## src/rtl/dht11_sensor_emu_pkg.sv

```systemverilog
// Shared definitions for the DHT11 sensor emulator and the host-side reader.
// Holds the FSM state encoding, the default protocol timing in microseconds,
// and the frame checksum helper.
package dht11_sensor_emu_pkg;

    typedef enum logic [2:0] {
        StIdle,
        StLowMeas,
        StRespWait,
        StRespLow,
        StRespHigh,
        StBitLow,
        StBitHigh,
        StEndLow
    } state_t;

    // Default protocol timing, all in microseconds.
    localparam int unsigned DefClkPerUs   = 50;
    localparam int unsigned DefStartMinUs = 18000;
    localparam int unsigned DefRespDelayUs = 30;
    localparam int unsigned DefRespLowUs  = 80;
    localparam int unsigned DefRespHighUs = 80;
    localparam int unsigned DefBitLowUs   = 50;
    localparam int unsigned DefBit0HighUs = 26;
    localparam int unsigned DefBit1HighUs = 70;

    localparam int unsigned FrameBits = 40;

    // Byte sum is carried in 10 bits and truncated to 8; optional LSB flip
    // produces a deliberately bad checksum.
    function automatic logic [7:0] frame_csum(input logic [7:0] a,
                                              input logic [7:0] b,
                                              input logic [7:0] c,
                                              input logic [7:0] d,
                                              input logic       corrupt);
        logic [9:0] sum;
        sum = {2'b00, a} + {2'b00, b} + {2'b00, c} + {2'b00, d};
        return 8'(sum) ^ {7'b0000000, corrupt};
    endfunction

endpackage

```

## src/rtl/dht11_sensor_emu_us_timer.sv

```systemverilog
// Microsecond timebase: a prescaler counting 0..CLK_PER_US-1 and a 15-bit
// saturating microsecond counter.
//   clk   : system clock
//   rst   : synchronous active-high reset
//   clear : restart both prescaler and counter from zero
//   tick  : high on the prescaler terminal count (last cycle of each us)
//   count : whole microseconds elapsed since the last clear, saturating
module us_timer #(
    parameter int unsigned CLK_PER_US = 50
) (
    input  logic        clk,
    input  logic        rst,
    input  logic        clear,
    output logic        tick,
    output logic [14:0] count
);

    localparam int unsigned PreW = (CLK_PER_US > 1) ? $clog2(CLK_PER_US) : 1;
    localparam logic [PreW-1:0] PreTerm = PreW'(CLK_PER_US - 1);

    logic [PreW-1:0] presc_q;
    logic [14:0]     count_q;

    // Tick depends only on registered state so the FSM's clear (derived from
    // next-state) never forms a combinational loop through it.
    assign tick  = (presc_q == PreTerm);
    assign count = count_q;

    always_ff @(posedge clk) begin
        if (rst || clear) begin
            presc_q <= '0;
            count_q <= '0;
        end else if (tick) begin
            presc_q <= '0;
            if (count_q != 15'h7fff) begin
                count_q <= count_q + 15'd1;
            end
        end else begin
            presc_q <= presc_q + PreW'(1);
        end
    end

endmodule

```

## src/rtl/dht11_sensor_emu.sv

```systemverilog
// DHT11 sensor emulator: device end of the single-wire DHT11 protocol.
// Detects a host start pulse, then answers with the response preamble and a
// 40-bit frame {hum_int, hum_dec, tmp_int, tmp_dec, csum}, MSB first.
//   clk, rst            : system clock, synchronous active-high reset
//   dq_in               : raw (asynchronous) data-line level
//   dq_oe               : 1 = pull the line low, 0 = release
//   hum_*, tmp_*        : reading latched at start acceptance
//   bad_csum            : flip checksum LSB for the frame being latched
//   busy                : high from accepted start until frame end
//   frame_done          : one-cycle pulse when a frame completes
module dht11_sensor_emu
    import dht11_sensor_emu_pkg::*;
#(
    parameter int unsigned CLK_PER_US    = DefClkPerUs,
    parameter int unsigned START_MIN_US  = DefStartMinUs,
    parameter int unsigned RESP_DELAY_US = DefRespDelayUs,
    parameter int unsigned RESP_LOW_US   = DefRespLowUs,
    parameter int unsigned RESP_HIGH_US  = DefRespHighUs,
    parameter int unsigned BIT_LOW_US    = DefBitLowUs,
    parameter int unsigned BIT0_HIGH_US  = DefBit0HighUs,
    parameter int unsigned BIT1_HIGH_US  = DefBit1HighUs
) (
    input  logic       clk,
    input  logic       rst,
    input  logic       dq_in,
    output logic       dq_oe,
    input  logic [7:0] hum_int,
    input  logic [7:0] hum_dec,
    input  logic [7:0] tmp_int,
    input  logic [7:0] tmp_dec,
    input  logic       bad_csum,
    output logic       busy,
    output logic       frame_done
);

    logic        dq_meta, dq_s, dq_prev;
    state_t      state_q, state_d;
    logic        tmr_clear, tmr_tick;
    logic [14:0] tmr_count;
    logic [14:0] phase_len;
    logic        phase_done, start_ok, latch, shift_en;
    logic [39:0] shift_q;
    logic [5:0]  bit_cnt_q;
    logic        dq_oe_d, busy_d, frame_done_d;

    // Two-flop synchronizer plus one delayed copy for falling-edge detection.
    // Reset to the idle-high bus level so reset itself never looks like a start.
    always_ff @(posedge clk) begin
        if (rst) begin
            dq_meta <= 1'b1;
            dq_s    <= 1'b1;
            dq_prev <= 1'b1;
        end else begin
            dq_meta <= dq_in;
            dq_s    <= dq_meta;
            dq_prev <= dq_s;
        end
    end

    // Every state entry restarts the timebase.
    assign tmr_clear = (state_d != state_q);

    us_timer #(
        .CLK_PER_US(CLK_PER_US)
    ) u_us_timer (
        .clk  (clk),
        .rst  (rst),
        .clear(tmr_clear),
        .tick (tmr_tick),
        .count(tmr_count)
    );

    always_comb begin
        phase_len = 15'd1;
        case (state_q)
            StRespWait: phase_len = 15'(RESP_DELAY_US);
            StRespLow:  phase_len = 15'(RESP_LOW_US);
            StRespHigh: phase_len = 15'(RESP_HIGH_US);
            StBitLow:   phase_len = 15'(BIT_LOW_US);
            StBitHigh:  phase_len = shift_q[39] ? 15'(BIT1_HIGH_US) : 15'(BIT0_HIGH_US);
            StEndLow:   phase_len = 15'(BIT_LOW_US);
            default:    phase_len = 15'd1;
        endcase
    end

    // Phase ends on the last cycle of its final microsecond, so an N us phase
    // occupies exactly N * CLK_PER_US cycles.
    assign phase_done = tmr_tick && (tmr_count == phase_len - 15'd1);
    assign start_ok   = (tmr_count >= 15'(START_MIN_US));
    assign latch      = (state_q == StLowMeas) && dq_s && start_ok;
    assign shift_en   = (state_q == StBitHigh) && phase_done;

    // State and output registers.
    always_ff @(posedge clk) begin
        if (rst) begin
            state_q    <= StIdle;
            dq_oe      <= 1'b0;
            busy       <= 1'b0;
            frame_done <= 1'b0;
        end else begin
            state_q    <= state_d;
            dq_oe      <= dq_oe_d;
            busy       <= busy_d;
            frame_done <= frame_done_d;
        end
    end

    // Next-state logic.
    always_comb begin
        state_d = state_q;
        case (state_q)
            // Only a fresh high-to-low edge starts a measurement, so our own
            // END_LOW drive draining through the synchronizer is not a start.
            StIdle:     if (!dq_s && dq_prev) state_d = StLowMeas;
            StLowMeas:  if (dq_s) state_d = start_ok ? StRespWait : StIdle;
            StRespWait: if (phase_done) state_d = StRespLow;
            StRespLow:  if (phase_done) state_d = StRespHigh;
            StRespHigh: if (phase_done) state_d = StBitLow;
            StBitLow:   if (phase_done) state_d = StBitHigh;
            StBitHigh:  if (phase_done) state_d = (bit_cnt_q == 6'd1) ? StEndLow : StBitLow;
            StEndLow:   if (phase_done) state_d = StIdle;
            default:    state_d = StIdle;
        endcase
    end

    // Output decode from next-state, registered above.
    always_comb begin
        dq_oe_d      = (state_d == StRespLow) || (state_d == StBitLow) ||
                       (state_d == StEndLow);
        busy_d       = (state_d != StIdle) && (state_d != StLowMeas);
        frame_done_d = (state_q == StEndLow) && (state_d == StIdle);
    end

    // Frame shift register and bit counter.
    always_ff @(posedge clk) begin
        if (rst) begin
            shift_q   <= '0;
            bit_cnt_q <= '0;
        end else if (latch) begin
            shift_q   <= {hum_int, hum_dec, tmp_int, tmp_dec,
                          frame_csum(hum_int, hum_dec, tmp_int, tmp_dec, bad_csum)};
            bit_cnt_q <= 6'(FrameBits);
        end else if (shift_en) begin
            shift_q   <= {shift_q[38:0], 1'b0};
            bit_cnt_q <= bit_cnt_q - 6'd1;
        end
    end

endmodule

```

## config.mk

```make
export PLATFORM = ihp-sg13g2
export DESIGN_NAME = dht11_sensor_emu
export DESIGN_NICKNAME = d
export VERILOG_FILES = /design/src/rtl/dht11_sensor_emu_pkg.sv /design/src/rtl/dht11_sensor_emu_us_timer.sv /design/src/rtl/dht11_sensor_emu.sv
export SDC_FILE = /design/constraint.sdc
export NUM_CORES = 1
export LEC_CHECK = 0
export ABC_AREA = 1
export BUFFER_PORTS_ARGS = -buffer_cell sg13g2_buf_2
export CORE_ASPECT_RATIO = 1.25
export CORE_MARGIN = 35
export CORE_UTILIZATION = 67
export CTS_BUF_LIST = sg13g2_buf_4 sg13g2_buf_8
export DETAILED_ROUTE_END_ITERATION = 10
export GPL_TIMING_DRIVEN = 0
export PLACE_DENSITY = 0.9
export SYNTH_ARGS = -nofsm -noshare
export SYNTH_HDL_FRONTEND = slang
export SYNTH_SLANG_ARGS = --single-unit
```

## constraint.sdc

```tcl
create_clock -name clk -period 3.1 [get_ports clk]
set_input_delay 0.62 -clock clk [delete_from_list [all_inputs] [get_ports clk]]
set_output_delay 0.62 -clock clk [all_outputs]
set_load 0.01 [all_outputs]
```

==> flow_summary.toml, run 1 <==
[global_route]
grt_start_max_net_pins = 17
grt_usage_pct = 7.076
first_global_vias = 4300
grt-ovfl-total = 0
number_of_antenna_violations_at_the_first_check_in_global_routing = 0
grt_first_pass_wirelength_microns = 27620

[clock_network]
cell_at_the_root_of_the_clock_tree = "buf_4"
tritoncts.num_buffers = 17
clock_latency_ns = 0.33
cts_tree = "built"
clock_tree.htree_level_count = 4
cts-resized-gates = 0
clock_tree.buffer_depth = 2
ctsHoldBuffers = 0
cts.sink_count = 76
clk_pin_slew_ns = 0.03
post_cts.repair.setup_buffers = 0

[timing]
relative_slew_margins_pct = 90.00
timing.final.ws_setup_ns = 0.8954
maxClockFrequency_mhz = 453.6
max_slew.worst_pin.slew_ns = 0.2507
rsz0062_at_grt = "false"
fin_hold_ws_ns = 0.2866
post-route-period-util_pct = 71.12
drv_fanout = 1
fin_crit_ns = 2.205
final.setup_skew_ns = 0.007991
setup-violations-final = 0
setup_tns_ns = 0
hold_violations = 0
drv_slew = 0

[routing]
drtAntennaViolNets = 0
wl_microns = 17630
dr.first_iter.drc_count = 348
num_vias = 4662
detail_route.drc_violations = 0
routed_wirelength_normalized_by_instance_count_microns = 22.43
detail_route.vias_per_cell = 5.931
drt_first_pass_iters = 5

[die]
num_io_pins = 39
placementRows = 32
fp.dieArea_sq_mm = 0.03394
die_h_microns = 197.4
die-width_microns = 171.9
core_sq_mm = 0.01231
initial_core_utilization_pct = 70.68
tap_cells = 0

[synth]
yosysUniqueCellTypes = 38
yosys_warnings = 1
combinational_family_with_the_most_area_after_synthesis = "simple AND/OR/NAND/NOR gates"
post_synth.cell_area_avg_sq_um = 13.81
ys_top_cells_by_count = "nor2_1, dfrbpq_1, inv_1"
simple_logic_cell_fraction_of_the_synthesized_area_pct = 29.41
synth_top_cell_by_area = "dfrbpq_1"
synthTopCellsByArea = "dfrbpq_1, a21oi_1, nor2_1"
seq_total_area_yosys_pct = 42.79
yosysMostFrequentCell = "nor2_1"
area_fraction_of_the_dominant_cell_type_after_synthesis_pct = 42.79
synth.ff_latch_count = 76
synth_xor_area_share_pct = 7.007
synth_mux_area_share_pct = 0.4171
synth_flop_cell = "dfrbpq_1"
netlist_area_sq_mm = 0.008700
synth_compound_gate_area_share_pct = 11.64
postSynthCellCount = 630

[hold_path]
worst_hold_startpoint = "dq_meta"
worstHoldPathCells = 1
hp-class = "reg -> reg"

[worst_setup_path]
critPathLaunchType = "flip-flop"
path_class = "reg -> reg"
end_kind = "flip-flop"
worst-endpoint-required_ns = 3.29
reg2regPathDepth = 18
worstPathMaxFanout = 8
path_depth = 18
worstPathBufferInverterCount = 7
cp_top_family = "simple AND/OR/NAND/NOR gates"
reg2reg_slack_ns = 0.90
cp.arrival_ns = 2.39
max_stage_delay_cell_worst_path = "dfrbpq_1"
worst_r2r_startpoint = "state_q[1]"
crit_chain = "inv_1 > nor2_2 > nand2_2 > nor2b_2 > inv_1 > nand3_1 > nand3_1 > nor4_2 > nand2_2 > inv_4 > nand2b_2 > buf_8 > nand2_1 > buf_2 > buf_1 > buf_1 > nor2_1 > nor3_1"
critical-path-max-stage-delay_ns = 0.22
crit_start = "state_q[1]"

[placed_design]
gpl.final_weighted_congestion = 0.5119
placedInstanceArea_sq_mm = 0.009747
port-buffer-count = 37
placed_cells = 765
pre_cts_ws_ns = 0.7117
hpwlAfterDp_microns = 14310

[cells_and_area]
finalNetCount = 820
final_layout_size_suffix_gt1_share_pct = 11.83
final_util_pct = 82.55
finish.instance_area_sq_mm = 0.01016
synthesis_to_finish_area_growth_pct = 16.79
diodes = 0
finish.cell_count_without_fillers = 786
final.fill_count = 491

[power_and_ir_drop]
pwr_density_cell_mw_per_mm2 = 216.2
total_power_of_the_final_layout_mw = 2.197
cellLeakagePower_nw = 198.7
max-vdd-ir-drop_v = 0.003375

[outcome]
failed_checks = "max-fanout violations"
status = "finished with violations"

[job]
cap_violations = 0
metal layers:
metal	global-route usage (%)	vias up	wire, microns
Metal1	-	2328	-
Metal3	9.413	268	6537
Metal2	19.13	2064	9415
Metal5	0	-	15
Metal4	0.7889	2	1658
flip-flops by register name (all words and copies together) (netlist names):
| name | flops |
|---|---|
| dq_s | 1 |
| u_us_timer.count | 15 |
| dq_meta | 1 |
| dq_oe | 1 |
| bit_cnt_q | 6 |
| busy | 1 |
| shift_q | 40 |
| dq_prev | 1 |
| frame_done | 1 |
| u_us_timer.presc_q | 6 |
| state_q | 3 |
cell families after synthesis:
group | count (synthesis)
flip-flops | 76
multiplexers | 2
AO/OA/AOI/OAI | 108
AND/OR/NAND/NOR | 297
XOR/XNOR | 42
buffers and inverters | 104
other | 1
final timing paths:
path,endpoint
worst max-delay path,shift_q[11]
worst min-delay path,dq_s
worst max register to register,shift_q[11]
worst min register to register,dq_s
cells in the final DEF, fill, tap and decap left out, drive strengths merged:
master    n
buf     104
nor2     85
inv      81
dfrbpq   76
tiehi    76
nand2    75
a21oi    70
nor3     43
nor2b    39
xnor2    38
o21ai    32
nand3    21
nor4     13
nand2b   10
a21o      4
xor2      4
nand3b    3
nand4     2
and3      2
and2      2
mux2      2
or3       1
and4      1
a22oi     1
a221oi    1
cell type report:
cell class / count / area, sq um / share of cell area (%)
plain buffers: 27 / 315.7 / 3.107
inverters: 77 / 437.3 / 4.304
multi-input cells: 449 / 4217 / 41.50
repair buffers: 60 / 502.6 / 4.946
tie cells: 76 / 551.6 / 5.429
clock buffers: 17 / 391.9 / 3.857
clock inverters: 4 / 21.77 / 0.2143
flip-flops and latches: 76 / 3723 / 36.64
report_power, final:
part	total (mW)	switching [mW]	internal (mW)
clock	0.655	0.262	0.392
sequential	1.33	0.00283	1.33
combinational	0.212	0.122	0.0896
total	2.20	0.387	1.81
worst register-to-register path, delay by kind of cell (launching register included):
| family | cells | stage delay, ns |
|---|---|---|
| buffers and inverters | 7 | 0.77 |
| and+or+nand+nor | 11 | 1.06 |
| DFF | 1 | 0.22 |
Note: power is estimated with default switching activity, not from simulation.
==> run 2, diff against run 1 <==
ABC_AREA = 0   (was 1)
CORE_UTILIZATION = 56   (was 67)
PLACE_DENSITY = 0.79   (was 0.9)
clock period = 2 ns   (was 3.1 ns; I/O delays follow)
==> flow_summary.toml, run 2 <==
[die]
fp.dieArea_sq_mm = 0.03930
die_h_microns = 213.1
num_io_pins = 39
tap_cells = 0
die-width_microns = 184.5
core_sq_mm = 0.01598
placementRows = 37
initial_core_utilization_pct = 57.39

[power_and_ir_drop]
total_power_of_the_final_layout_mw = 3.520
cellInternalPower_mw = 2.875
pwr_density_cell_mw_per_mm2 = 312.3
switching_power_mw = 0.6452
combinationalPowerShare_pct = 12.2
netSwitchingFraction_pct = 18.33
power.sequential.fraction_pct = 58.6
clock_power_share_pct = 29.2
max-vdd-ir-drop_v = 0.007024
cellLeakagePower_nw = 355.7

[timing]
fin_crit_ns = 1.936
timing.final.ws_setup_ns = 0.06379
setup_tns_ns = 0
rsz0062_at_grt = "true"
post-route-period-util_pct = 96.81
max_slew.worst_pin.slew_ns = 0.3644
maxClockFrequency_mhz = 516.5
relative_slew_margins_pct = 85.47
hold_violations = 0
drv_fanout = 1
drv_slew = 0
final.setup_skew_ns = 0.004896
setup-violations-final = 0

[clock_network]
clock_tree.buffer_depth = 2
tritoncts.num_buffers = 17
cell_at_the_root_of_the_clock_tree = "buf_8"
cts.sink_count = 76
clock_latency_ns = 0.23
clock_tree.htree_level_count = 4
clk_pin_slew_ns = 0.03
cts_tree = "built"

[global_route]
grt_usage_pct = 6.206
grt_start_max_net_pins = 17
number_of_antenna_violations_at_the_first_check_in_global_routing = 0
grt-ovfl-total = 0
grt_first_pass_wirelength_microns = 28090
first_global_vias = 4346

[routing]
routed_wirelength_normalized_by_instance_count_microns = 22.79
wl_microns = 18370
detail_route.drc_violations = 0
dr.first_iter.drc_count = 267
drtAntennaViolNets = 0
detail_route.vias_per_cell = 5.746
num_vias = 4631
drt_first_pass_iters = 4

[synth]
synth_top_cell_by_area = "dfrbpq_1"
synthTopCellsByArea = "dfrbpq_1, nor2_1, mux2_1"
area_fraction_of_the_dominant_cell_type_after_synthesis_pct = 40.60
ys_top_cells_by_count = "nor2_1, dfrbpq_1, xnor2_1"
netlist_area_sq_mm = 0.009170
yosysUniqueCellTypes = 38
postSynthCellCount = 606
yosys_warnings = 1
post_synth.cell_area_avg_sq_um = 15.13
yosysMostFrequentCell = "nor2_1"
synth.ff_latch_count = 76
synth_flop_cell = "dfrbpq_1"
seq_total_area_yosys_pct = 40.60

[cells_and_area]
synthesis_to_finish_area_growth_pct = 22.93
diodes = 0
finalNetCount = 840
final_layout_size_suffix_gt1_share_pct = 14.02
registers.top_by_ff_count = "shift_q"
final_util_pct = 70.55
final_common_cell = "nor2_1"
largest_register_ff_count = 40
finish.cell_count_without_fillers = 806
multi_input_comb_area_sq_mm = 0.005002
final.fill_count = 784
mostFrequentLayoutCells = "nor2_1, buf_1, tiehi, dfrbpq_1, xnor2_1"
seq_area_sq_mm = 0.003727

[hold_path]
worstHoldPathCells = 1
min_to = "dq_s"
hp-class = "reg -> reg"
worst_hold_startpoint = "dq_meta"

[job]
cap_violations = 0

[worst_setup_path]
worst_r2r_startpoint = "u_us_timer.presc_q[1]"
cp.arrival_ns = 2.04
critical_path.reg2reg.endpoint = "shift_q[19]"
reg2reg_slack_ns = 0.11
critPathLaunchType = "input port"
end_kind = "flip-flop"
worst-endpoint-required_ns = 2.10
reg2regPathDepth = 15
worstPathMaxFanout = 4
path_class = "in -> reg"

[outcome]
failed_checks = "max-fanout violations"
status = "finished with violations"

[placed_design]
pre_cts_ws_ns = -0.4489
placed_cells = 734
gpl.final_weighted_congestion = 0.5023
hpwlAfterDp_microns = 14150
port-buffer-count = 27
run 2: cells by family after synthesis:
logic type,after synthesis,share of synthesized area [%]
simple gates,286,26.65
compound gates,86,9.398
flops,76,40.60
xor+xnor,61,9.656
buf+inv,58,6.094
mux,38,7.519
other cells,1,0.07915
run 2: worst max-delay path: stages:
cell     delay, ns
buf_2         0.08
xnor2_1       0.12
xnor2_1       0.19
buf_1         0.12
buf_1         0.07
buf_1         0.06
buf_1         0.06
buf_1         0.06
buf_1         0.07
buf_1         0.06
buf_1         0.06
buf_1         0.06
buf_1         0.07
buf_1         0.08
xnor2_1       0.10
xnor2_1       0.11
xnor2_1       0.11
nor2_1        0.05
a21oi_1       0.07
nor2_1        0.04
run 2: power groups by stage:
stage | Clock, mW | Combinational [mW] | Sequential [mW]
CTS | 1.05 | 0.384 | 2.06
finish | 1.03 | 0.431 | 2.06
detailed placement | 0 | 0.340 | 2.08
global placement | 0 | 0.321 | 2.08
global route | 1.10 | 0.477 | 2.06
floorplan | 0 | 0.254 | 2.08
run 2: layout make-up:
class                      count  area share [%]
multi-input combinational    471           44.37
tie                           76           4.893
buffer                        43           4.378
timing repair buffer         107           8.949
inverter                      12          0.5955
clock inverter                 4          0.1931
clock buffer                  17           3.557
sequential                    76           33.06
run 2: worst max path at each step:
stage	startpoint	cells past startpoint	to
global placement	hum_int[1]	12	shift_q[7]
global route	tmp_int[3]	20	shift_q[3]
finish	tmp_int[3]	20	shift_q[3]
CTS	state_q[1]	16	shift_q[30]
detailed placement	u_us_timer.presc_q[0]	16	shift_q[34]
floorplan	tmp_int[1]	13	shift_q[7]
run 2: layer usage:
layer	GRT usage, %	wire length [microns]
Metal2	17.49	10640
Metal3	8.143	6461
Metal4	0.2232	1246
Metal5	0	27
run 2: repair_timing:
item / CTS / global route
gates resized for setup: 30 / 30
pin swaps: 5 / 33
gates cloned: 0 / 0
hold buffers: 0 / 0
endpoints found under the setup margin: 58 / 45
setup buffers: 36 / 26
run 2: per-stage QoR:
| step | hold WS (ns) | area [sq um] |
|---|---|---|
| final | 0.2797 | 11270 |
| after global routing | 0.2916 | 11270 |
| after CTS | 0.2823 | 10950 |
| after detailed placement | 0.2719 | 10150 |
| after global placement | 0.2699 | 9959 |
| after floorplan | 0.2665 | 9714 |
==> run 3, diff against run 2 <==
PLACE_DENSITY = 0.82   (was 0.79)
==> flow_summary.toml, run 3 (synthesized netlist as in run 2, its figures left out) <==
[clock_network]
ctsHoldBuffers = 0
clk_pin_slew_ns = 0.03
clock_tree.htree_level_count = 4
tritoncts.num_buffers = 17
cts.sink_count = 76
clock_latency_ns = 0.23
cts_tree = "built"
cell_at_the_root_of_the_clock_tree = "buf_8"
clock_tree.buffer_depth = 2

[cells_and_area]
mostFrequentLayoutCells = "nor2_1, tiehi, dfrbpq_1, buf_1, xnor2_1"
diodes = 0
final_common_cell = "nor2_1"
finish.instance_area_sq_mm = 0.01132
registers.top_by_ff_count = "shift_q"
synthesis_to_finish_area_growth_pct = 23.49
finish.cell_count_without_fillers = 783
final_util_pct = 70.87
largest_register_ff_count = 40
final_layout_size_suffix_gt1_share_pct = 15.96
finalNetCount = 817

[routing]
routed_wirelength_normalized_by_instance_count_microns = 23.82
num_vias = 4679
metal4_length_microns = 1231
wl_microns = 18650
metal2_length_microns = 10870
drt_first_pass_iters = 4
detail_route.vias_per_cell = 5.976
detail_route.drc_violations = 0
metal3_wirelength_microns = 6546
dr.first_iter.drc_count = 331
drtAntennaViolNets = 0

[placed_design]
port-buffer-count = 27
hpwlAfterDp_microns = 14140
gpl.final_weighted_congestion = 0.5035
pre_cts_ws_ns = -0.4514
placedInstanceArea_sq_mm = 0.01015
placed_cells = 734

[die]
placementRows = 37
die_h_microns = 213.1
die-width_microns = 184.5
num_io_pins = 39
initial_core_utilization_pct = 57.39
fp.dieArea_sq_mm = 0.03930
core_sq_mm = 0.01598
tap_cells = 0

[global_route]
number_of_antenna_violations_at_the_first_check_in_global_routing = 0
grt_first_pass_wirelength_microns = 28070
grt_start_max_net_pins = 17
grt_usage_pct = 6.211
grt-ovfl-total = 0
first_global_vias = 4400

[power_and_ir_drop]
power.sequential.fraction_pct = 59.4
cellInternalPower_mw = 2.850
pwr_density_cell_mw_per_mm2 = 306.8
clock_power_share_pct = 29.3
cellLeakagePower_nw = 362.6
max-vdd-ir-drop_v = 0.004961
switching_power_mw = 0.6245
combinationalPowerShare_pct = 11.3
total_power_of_the_final_layout_mw = 3.475
netSwitchingFraction_pct = 17.97

[timing]
setup-violations-final = 0
maxClockFrequency_mhz = 503.8
setup_tns_ns = 0
relative_slew_margins_pct = 83.83
fin_hold_ws_ns = 0.2926
hold_violations = 0
final.setup_skew_ns = 0.003272
rsz0062_at_grt = "true"
fin_crit_ns = 1.985
drv_slew = 0
drv_fanout = 1
max_slew.worst_pin.slew_ns = 0.4054
post-route-period-util_pct = 99.26
timing.final.ws_setup_ns = 0.01490

[worst_setup_path]
path_class = "in -> reg"
end_kind = "flip-flop"
critPathLaunchType = "input port"
worstPathBufferInverterCount = 5
worst-endpoint-required_ns = 2.10
cp.arrival_ns = 2.08
worstPathMaxFanout = 6
cp_top_family = "compound AO/OA/AOI/OAI gates"
max_stage_delay_cell_worst_path = "a221oi_1"
crit_chain = "buf_2 > or2_1 > a21oi_1 > nor4_1 > or3_2 > a21oi_2 > o21ai_1 > a221oi_1 > buf_1 > buf_1 > buf_1 > buf_1 > xnor2_1 > nor2_1 > nor3_1"
critical-path-max-stage-delay_ns = 0.26
cell_type_with_the_highest_occurrence_count_on_the_critical_path = "buf_1"

[job]
cap_violations = 0

[outcome]
failed_checks = "max-fanout violations"
status = "finished with violations"

[hold_path]
hp-class = "reg -> reg"
-- run 3: layout make-up --
type                            instances  area [sq um]
Tie cell                               76         551.6
Clock inverter                          4         21.77
Multi-Input combinational cell        471          5035
Clock buffer                           17         401.0
Sequential cell                        76          3727
Inverter                               12         70.76
Buffer                                 43         595.1
Fill cell                             747          4654
Timing Repair Buffer                   84         921.7
-- run 3: path summary, 6_finish.rpt --
| kind | from | to | slack (ns) | cells past startpoint |
|---|---|---|---|---|
| setup reg to reg | u_us_timer.presc_q[1] | shift_q[39] | 0.04 | 15 |
| hold reg to reg | dq_meta | dq_s | 0.29 | 1 |
| hold / removal | dq_meta | dq_s | 0.29 | 1 |
| setup / recovery | tmp_dec[1] | shift_q[5] | 0.01 | 15 |
-- run 3: power by group through the flow --
stage | sequential (mW) | clock (mW) | combinational, mW
2_1_floorplan | 2.08 | 0 | 0.254
3_3_place_gp | 2.08 | 0 | 0.319
3_5_place_dp | 2.08 | 0 | 0.337
4_1_cts | 2.06 | 1.04 | 0.349
5_1_grt | 2.06 | 1.10 | 0.431
6_report | 2.07 | 1.02 | 0.392
-- run 3: per-layer routing --
| metal | share of wire [%] | track usage (%) | up-vias |
|---|---|---|---|
| Metal2 | 58 | 17.39 | 2118 |
| Metal4 | 6.6 | 0.4018 | 0 |
| Metal5 | 0 | 0 | - |
| Metal1 | - | - | 2383 |
| Metal3 | 35 | 8.098 | 178 |
-- run 3: worst reg2reg max path, stage by stage (launching register included) --
cell and delay (ns):
dfrbpq_2 0.19, nand2b_2 0.12, nor3_2 0.09, nand3_1 0.07
buf_2 0.10, nor4_2 0.15, and3_1 0.15, and4_2 0.21
nand3_1 0.08, buf_2 0.12, buf_16 0.10, buf_16 0.08
buf_16 0.08, mux2_1 0.14, nor2_1 0.04, nor3_1 0.10
-- run 3: repair_timing --
item | 4_1_cts | 5_1_grt
gates cloned | 0 | 0
setup buffers | 6 | 25
pin swaps | 4 | 30
resized for setup | 27 | 52
setup endpoints to repair | 58 | 43
